**src/rtl/hzdm_pkg.sv**
```systemverilog
// rtl/hzdm_pkg.sv - shared register-file geometry and hazard-window defaults
package hzdm_pkg;

    localparam int REG_COUNT        = 32;
    localparam int REG_ADDR_W       = 5;
    localparam int MAX_INFLIGHT_DEF = 3;

endpackage

```
**src/rtl/hzdm_counter.sv**
```systemverilog
// rtl/hzdm_counter.sv - up/down counter that holds when inc and dec coincide
module hzdm_counter #(
    parameter int CW = 2
) (
    input  logic          clk_i,
    input  logic          rst_i,
    input  logic          inc_i,
    input  logic          dec_i,
    output logic [CW-1:0] count_o,
    output logic          zero_o
);

    always_ff @(posedge clk_i or negedge rst_i) begin
        if (!rst_i) begin
            count_o <= '0;
        end else if (inc_i && !dec_i) begin
            count_o <= count_o + CW'(1);
        end else if (dec_i && !inc_i) begin
            count_o <= count_o - CW'(1);
        end
    end

    assign zero_o = (count_o == '0);

endmodule

```
**src/rtl/hzdm.sv**
```systemverilog
// rtl/hzdm.sv - register-hazard scoreboard and issue controller between decode and execute
module hzdm
    import hzdm_pkg::*;
#(
    parameter int MAX_INFLIGHT = MAX_INFLIGHT_DEF
) (
    input  logic                                  clk_i,
    input  logic                                  rst_i,
    input  logic                                  dec_valid_i,
    input  logic                                  dec_use1_i,
    input  logic                                  dec_use2_i,
    input  logic [REG_ADDR_W-1:0]                 dec_raddr1_i,
    input  logic [REG_ADDR_W-1:0]                 dec_raddr2_i,
    input  logic                                  dec_write_i,
    input  logic [REG_ADDR_W-1:0]                 dec_waddr_i,
    input  logic                                  exm_ready_i,
    input  logic                                  flush_i,
    input  logic                                  retire_i,
    input  logic [REG_ADDR_W-1:0]                 retire_addr_i,
    output logic                                  stall_o,
    output logic                                  issue_o,
    output logic [REG_COUNT-1:0]                  busy_o,
    output logic [$clog2(MAX_INFLIGHT+1)-1:0]     inflight_o,
    output logic                                  error_o
);

    localparam int CW = $clog2(MAX_INFLIGHT + 1);

    logic [CW-1:0]        reg_cnt [REG_COUNT];
    logic [REG_COUNT-1:0] reg_zero;
    logic [CW-1:0]        inflight;
    logic                 inflight_zero_unused;
    logic                 hazard;
    logic                 full;
    logic                 inc;
    logic                 dec;
    logic                 bad_retire;
    logic                 error_q;

    // x0 is hardwired: never counted, never busy.
    assign reg_cnt[0]  = '0;
    assign reg_zero[0] = 1'b1;
    assign busy_o      = ~reg_zero;

    assign hazard = (dec_use1_i && (dec_raddr1_i != '0) && busy_o[dec_raddr1_i]) ||
                    (dec_use2_i && (dec_raddr2_i != '0) && busy_o[dec_raddr2_i]);
    assign full   = dec_write_i && (dec_waddr_i != '0) && (inflight == CW'(MAX_INFLIGHT));

    assign stall_o = dec_valid_i && (hazard || full || flush_i);
    assign issue_o = dec_valid_i && exm_ready_i && !stall_o;

    assign inc        = issue_o && dec_write_i && (dec_waddr_i != '0);
    assign dec        = retire_i && (retire_addr_i != '0) && (reg_cnt[retire_addr_i] != '0);
    assign bad_retire = retire_i && (retire_addr_i != '0) && (reg_cnt[retire_addr_i] == '0);

    for (genvar n = 1; n < REG_COUNT; n++) begin : g_reg
        hzdm_counter #(.CW(CW)) u_cnt (
            .clk_i   (clk_i),
            .rst_i   (rst_i),
            .inc_i   (inc && (dec_waddr_i == REG_ADDR_W'(n))),
            .dec_i   (dec && (retire_addr_i == REG_ADDR_W'(n))),
            .count_o (reg_cnt[n]),
            .zero_o  (reg_zero[n])
        );
    end

    hzdm_counter #(.CW(CW)) u_inflight (
        .clk_i   (clk_i),
        .rst_i   (rst_i),
        .inc_i   (inc),
        .dec_i   (dec),
        .count_o (inflight),
        .zero_o  (inflight_zero_unused)
    );

    always_ff @(posedge clk_i or negedge rst_i) begin
        if (!rst_i) begin
            error_q <= 1'b0;
        end else if (bad_retire) begin
            error_q <= 1'b1;
        end
    end

    assign inflight_o = inflight;
    assign error_o    = error_q;

endmodule

```
**config.mk**
```make
export PLATFORM = ihp-sg13g2
export DESIGN_NAME = hzdm
export DESIGN_NICKNAME = d
export VERILOG_FILES = /design/src/rtl/hzdm_pkg.sv /design/src/rtl/hzdm_counter.sv /design/src/rtl/hzdm.sv
export SDC_FILE = /design/constraint.sdc
export NUM_CORES = 1
export LEC_CHECK = 0
export BUFFER_PORTS_ARGS = -buffer_cell sg13g2_buf_4
export CAP_MARGIN = 30
export CORE_MARGIN = 18
export CORE_UTILIZATION = 46
export CTS_BUF_LIST = sg13g2_buf_16
export DETAILED_ROUTE_END_ITERATION = 6
export PLACE_DENSITY_LB_ADDON = 0.1
export RECOVER_POWER = 50
export SYNTH_ARGS = -nofsm -noshare
export SYNTH_HDL_FRONTEND = slang
export SYNTH_SLANG_ARGS = --single-unit
export TNS_END_PERCENT = 20
```
**constraint.sdc**
```tcl
create_clock -name clk_i -period 1.69 [get_ports clk_i]
set_input_delay 0.0845 -clock clk_i [delete_from_list [all_inputs] [get_ports clk_i]]
set_output_delay 0.0845 -clock clk_i [all_outputs]
set_load 0.005 [all_outputs]
```
Word-level counts from Yosys, hierarchy flattened
Index checks and enable logic that the tools add are counted.
- register bits: 65
- input bits: 29
- $add $sub $neg: 64
- magnitude comparators: 3
- eq/ne operators: 63
- multiplexer cells: 71
- bitwise gates (word level): 2
- reductions and logical operators: 277
- operators with widths (kind ; count):
    $eq A5 B5 Y1 const B ; 32
    $logic_and A1 B1 Y1 ; 140
    $mux W2 ; 66
    $eq A5 B4 Y1 const B ; 16
    $reduce_bool A2 Y1 ; 33
    $logic_not A1 Y1 ; 65
    $add A2 B1 Y2 const B ; 32
    $logic_not A2 Y1 ; 32
    $sub A2 B1 Y2 const B ; 32
    $eq A5 B3 Y1 const B ; 8
    $not A32 Y32 ; 1
    $eq A5 B2 Y1 const B ; 4
    $reduce_bool A5 Y1 ; 4
    $lt A5 B6 Y1 const B ; 2
    $bmux W1 S5 ; 2
    $bmux W2 S5 ; 1
    $eq A5 B1 Y1 const B ; 2
    $ge A6 B6 Y1 const B ; 1
    $not A5 Y6 ; 1
    $logic_or A1 B1 Y1 ; 3
    $eq A2 B2 Y1 const B ; 1
    $mux W1 ; 2

Logic depth before layout (Yosys ltp)
- word-level depth: 18
- depth in mapped cells: 13
- gate-level depth less buffers: 9

Hierarchy
From an unflattened synthesis, not the netlist that was laid out.
- cells, all modules: 595
- area, all modules: 9168.1 um^2
- modules (own cells, without submodules) (module ; times used ; cells each ; area an instance (um^2) ; seq. area each (um^2)):
    hzdm_counter ; 32 ; 9 ; 179.6 ; 98.0
    hzdm ; 1 ; 307 ; 3420.1 ; 49.0

Worst setup path after synthesis
No wires, ideal clock.
- kind: reg-to-reg
- start point: reg g_reg[16].u_cnt.count_o[0]
- end point: reg g_reg[4].u_cnt.count_o[1]
- setup time: 0.123 ns
- arrival time: 1.448 ns
- data required time: 1.567 ns
- slack: 0.119 ns
- stages on the path, launching flop included: 12
- clock period less this slack: 1.571 ns
- path through: dfrbpq_1 or2_1 buf_1 mux4_1 nor4_1 or3_1 a221oi_1 buf_2 buf_2 nor3_2 mux2_1 xor2_1
- cells in the longest elaborated chain, start to end: 17
- elaborated cells between the ends (all ways): 29
- classes of those cells: mux (8); bitwise (1); reduce/logical (20)
- ends and longest elaborated chain (item ; RTL line ; RTL):
    start, declared ; hzdm_counter.sv:9 ; output logic [CW-1:0] count_o,
    start signal, assigned ; hzdm_counter.sv:17 ; count_o <= count_o + CW'(1);
    start signal, assigned ; hzdm_counter.sv:19 ; count_o <= count_o - CW'(1);
    $logic_not A2 Y1 (*) ; hzdm_counter.sv:23 ; assign zero_o = (count_o == '0);
    $not A32 Y32 (*) ; hzdm.sv:43 ; assign busy_o = ~reg_zero;
    net busy_o[16] ; hzdm.sv:22 ; output logic [REG_COUNT-1:0] busy_o,
    $bmux W1 S5 (on tied branches) ; hzdm.sv:45, hzdm.sv:46 ;
    $mux W1 (on tied branches) ; hzdm.sv:45, hzdm.sv:46 ;
    $logic_and A1 B1 Y1 (on tied branches) ; hzdm.sv:45, hzdm.sv:46 ;
    $logic_or A1 B1 Y1 (*) ; hzdm.sv:45 ; assign hazard = (dec_use1_i && (dec_raddr1_i != '0) && busy_o[dec_raddr1_i]) ||
    $logic_or A1 B1 Y1 (*) (2 in series) ; hzdm.sv:49 ; assign stall_o = dec_valid_i && (hazard || full || flush_i);
    $logic_and A1 B1 Y1 (*) ; hzdm.sv:49 ;
    $logic_not A1 Y1 (*) ; hzdm.sv:50 ; assign issue_o = dec_valid_i && exm_ready_i && !stall_o;
    $logic_and A1 B1 Y1 (*) ; hzdm.sv:50 ;
    $logic_and A1 B1 Y1 (*) (2 in series) ; hzdm.sv:52 ; assign inc = issue_o && dec_write_i && (dec_waddr_i != '0);
    $logic_and A1 B1 Y1 (*) ; hzdm.sv:60 ; .inc_i (inc && (dec_waddr_i == REG_ADDR_W'(n))),
    $logic_not A1 Y1 ; hzdm_counter.sv:18 ; end else if (dec_i && !inc_i) begin
    $logic_and A1 B1 Y1 ; hzdm_counter.sv:18 ;
    $reduce_bool A2 Y1 (no line) ; - ;
    end signal, assigned ; hzdm_counter.sv:17 ;
    end signal, assigned ; hzdm_counter.sv:19 ;
    end, declared ; hzdm_counter.sv:9 ;
The timed path passes the listed nets; every way through them passes the cells marked *. The select of a mux whose other input is x is not followed.
A chain may end at the register's enable or synchronous reset.

Worst setup path after layout
- start point: reg g_reg[11].u_cnt.count_o[1]
- end point: reg g_reg[8].u_cnt.count_o[1]
- cells in the longest elaborated chain, start to end: 17
- elaborated cells between the ends (all ways): 29
- classes of those cells: mux (8); bitwise (1); reduce/logical (20)
- ends and longest elaborated chain (item ; RTL line):
    start, declared ; hzdm_counter.sv:9
    start signal, assigned ; hzdm_counter.sv:17
    start signal, assigned ; hzdm_counter.sv:19
    $logic_not A2 Y1 ; hzdm_counter.sv:23
    $not A32 Y32 ; hzdm.sv:43
    $bmux W1 S5 (on tied branches) ; hzdm.sv:45, hzdm.sv:46
    $mux W1 (on tied branches) ; hzdm.sv:45, hzdm.sv:46
    $logic_and A1 B1 Y1 (on tied branches) ; hzdm.sv:45, hzdm.sv:46
    $logic_or A1 B1 Y1 ; hzdm.sv:45
    $logic_or A1 B1 Y1 (2 in series) ; hzdm.sv:49
    $logic_and A1 B1 Y1 ; hzdm.sv:49
    $logic_not A1 Y1 ; hzdm.sv:50
    $logic_and A1 B1 Y1 ; hzdm.sv:50
    $logic_and A1 B1 Y1 (2 in series) ; hzdm.sv:52
    $logic_and A1 B1 Y1 ; hzdm.sv:60
    $logic_not A1 Y1 ; hzdm_counter.sv:18
    $logic_and A1 B1 Y1 ; hzdm_counter.sv:18
    $reduce_bool A2 Y1 (no line) ; -
    end signal, assigned ; hzdm_counter.sv:17
    end signal, assigned ; hzdm_counter.sv:19
    end, declared ; hzdm_counter.sv:9
Several ways; a longest one is shown, not always the timed one. The select of a mux whose other input is x is not followed.

==> results.tsv <==
stage	metric	value	unit
final_layout	final_area	13800	um^2
timing	setup_tns	-0.163	ns
floorplan	die_area	34100	um^2
worst_setup_path	cp_slowest_cell	mux4_1	
placed_design	port_buffers	64	
synthesis	syn-num-nets	696	
placed_design	post-place-cells	885	
pwr	p_per_area	559	nW/um^2
global_route	grt.overflow.total	0	
timing	timing.final.ws_setup	-0.0409	ns
timing	hold_slack	0.0737	ns
floorplan	core_area	21900	um^2
floorplan	io_pins	66	
run_status	violations	max-fanout violations, negative setup slack	
routing	num_vias	5787	
pwr	peakVddDrop	15.1	mV
final_layout	final_cell_mix	188 x buf_1, 74 x inv_1, 71 x buf_4, 49 x dfrbpq_1, 41 x nor3_2	
routing	drc	0	
routing	final_antenna_net_count	0	
timing	relSlewSlack	0.875	
floorplan	row_count	39	
placed_design	postPlaceCellArea	12200	um^2
timing	finClkSkew	0.00867	ns
final_layout	ff_latch_area	3210	um^2
global_route	antenna_found_initial	0	
worst_hold_path	hold_path.class	in2reg	
timing	setup_viol	11	
worst_setup_path	critPathLaunch	g_reg[11].u_cnt.count_o[1]	
final_layout	nNetsFinal	971	
placed_design	post-place-ws	-0.104	ns
floorplan	initial_core_util	0.465	
cts	clock_path_buffers	2	
placed_design	place_congestion	0.534	
cts	cts.clk_slew.worst_paths	0.02	ns
worst_setup_path	critPathArrivalTime	1.82	ns
timing	drv_slew	0	
timing	period_share	1.02	
global_route	grt_usage	0.103	
worst_setup_path	path_cells	nor2_2, mux4_1, nor3_2, nor4_1, a221oi_1, buf_8, buf_4, nor3_2, mux2_1, xor2_1	
worst_setup_path	crit_required	1.78	ns
worst_setup_path	r2r_end	g_reg[8].u_cnt.count_o[1]	
worst_setup_path	crit_path_end_kind	flip-flop	
cts	cts_made_buffers	17	
floorplan	die_x	185	um
placed_design	hpwlAfterDp	20700	um
synthesis	yosysWarnings	1	
routing	wl	26200	um
timing	fmax	578	MHz
worst_setup_path	cpMostUsedCell	nor3_2	
timing	worst_pin_slew	0.312	ns
final_layout	fill_cells	1155	
synthesis	ys_ff_latch	65	
cts	clk_latency	0.22	ns
timing	hold_viol	0	
final_layout	antenna_cells	0	
routing	drt_iter0_markers	248	
worst_setup_path	ff2ff_path_depth	10	
cts	clock_sinks	65	
global_route	grt_pass1_vias	5760	
synthesis	avgSynthCellArea	15.2	um^2
floorplan	die_h	185	um
timing	rsz0062_at_grt	true	
worst_setup_path	cp-start-kind	flip-flop	
routing	avgViaCountPerCell	6.06	
pwr	p_leak	599	nW
cts	clockRootBuffer	buf_16	
synthesis	netlist_area	10200	um^2
timing	final.min_clock_period	1.73	ns
worst_setup_path	endpoint	g_reg[8].u_cnt.count_o[1]	
floorplan	tap_cells	0	
run_status	run_status	finished, violations left	
worst_setup_path	r2r_start	g_reg[11].u_cnt.count_o[1]	
synthesis	ys_seq_area_frac	0.313	
job	cap_violations	0	
global_route	grt_pass1_wl	39300	um
pwr	finalPower	7.73	mW
final_layout	utilization	0.632	
final_layout	layout_commonest_cell	buf_1	
global_route	grt_max_degree	17	
final_layout	multi_input_area	6220	um^2
final_layout	stdcell_count	955	
worst_setup_path	slowest_delay	0.23	ns
cts	cts_tree	built	
routing	drtPass1Iterations	4	
worst_setup_path	r2r_slack	-0.04	ns
worst_setup_path	path_class	reg2reg	
routing	post_drt_wl_per_cell	27.4	um
cts	holdBufCountCts	0	
worst_setup_path	crit_fanout	6	
timing	drv_fanout	1	
final_layout	syn2layout_area_growth	36.0	%
synthesis	synth_cells	667	
final_layout	drive_gt1_frac	0.273	
cts	ctsHtreeMaxLevel	4	
synthesis	synth_cell_types	38	
==> how the worst min path moves through the flow <==
stage                                           from                          to  slack [ns]  cells after the start
after floorplan                                rst_i                     error_o        0.18                      0
after global placement    g_reg[17].u_cnt.count_o[1]  g_reg[17].u_cnt.count_o[1]        0.27                      1
after detailed placement  g_reg[14].u_cnt.count_o[1]  g_reg[14].u_cnt.count_o[1]        0.27                      1
after CTS                                   retire_i                     error_o        0.06                      3
after global routing                        retire_i                     error_o        0.09                      3
final                                       retire_i                     error_o        0.07                      3
==> metal layers <==
| layer | vias to the layer above | track usage | wire length [um] |
|---|---|---|---|
| Metal5 | - | 0 | 12 |
| Metal1 | 2933 | - | - |
| Metal4 | 4 | 0.00700 | 1050 |
| Metal2 | 2686 | 0.258 | 13900 |
| Metal3 | 164 | 0.158 | 11200 |
==> area by class of cell <==
| cell class | instances | area share |
|---|---|---|
| inverter | 63 | 0.0256 |
| multi-input combinational | 490 | 0.450 |
| clock buffer | 17 | 0.0558 |
| clock inverter | 15 | 0.00590 |
| timing repair buffer | 304 | 0.230 |
| sequential | 65 | 0.232 |
| tie | 1 | 0.000525 |
==> cell families after synthesis <==
| family | synth area share |
|---|---|
| AOI/OAI and AO/OA | 0.0794 |
| xor gates and xnor gates | 0.0642 |
| other | 0.000714 |
| and+or+nand+nor | 0.325 |
| buffers and inverters | 0.0994 |
| muxes | 0.118 |
| DFF | 0.313 |
==> report_power, final <==
group | total (mW) | internal (mW) | switching [mW]
Sequential | 2.91 | 2.71 | 0.206
Clock | 2.08 | 1.47 | 0.610
Combinational | 2.73 | 1.41 | 1.32
Total | 7.73 | 5.59 | 2.14
==> repair_timing <==
action | in CTS | in global routing
setup endpoints to repair | 50 | 66
setup buffers | 17 | 23
pin swaps | 20 | 53
resized for setup | 41 | 57
==> worst max-delay path: cells and delay by family (launching register included) <==
kind | cells | cell delay (ns)
simple gates | 4 | 0.48
mux | 2 | 0.44
buf+inv | 2 | 0.24
flops | 1 | 0.19
compound gates | 1 | 0.16
xor+xnor | 1 | 0.11
==> Yosys cell counts, drive strengths merged <==
| master | number | share of area |
|---|---|---|
| xor2 | 34 | 0.049 |
| or3 | 6 | 0.0075 |
| and3 | 6 | 0.0075 |
| a21oi | 37 | 0.034 |
| a21o | 3 | 0.0037 |
| nand3b | 1 | 0.0012 |
| nand4 | 9 | 0.0096 |
| dfrbpq | 65 | 0.31 |
| a22oi | 5 | 0.0053 |
| nor2b | 27 | 0.025 |
| nor3 | 71 | 0.085 |
| inv | 63 | 0.035 |
| nor2 | 62 | 0.046 |
| buf | 48 | 0.065 |
| nand2b | 10 | 0.0095 |
| mux2 | 37 | 0.066 |
| mux4 | 14 | 0.052 |
| o21ai | 30 | 0.027 |
| xnor2 | 11 | 0.016 |
| a221oi | 7 | 0.010 |
| and2 | 18 | 0.016 |
| nand3 | 28 | 0.025 |
| tielo | 1 | 0.00071 |
| or2 | 27 | 0.024 |
| nand2 | 13 | 0.0093 |
| nor4 | 34 | 0.059 |
==> state kept, by name (all words and copies together) (netlist names) <==
register,count
g.u_cnt.count_o,62
u_inflight.count_o,2
error_o,1
Note: power is estimated with default switching activity, not from simulation.
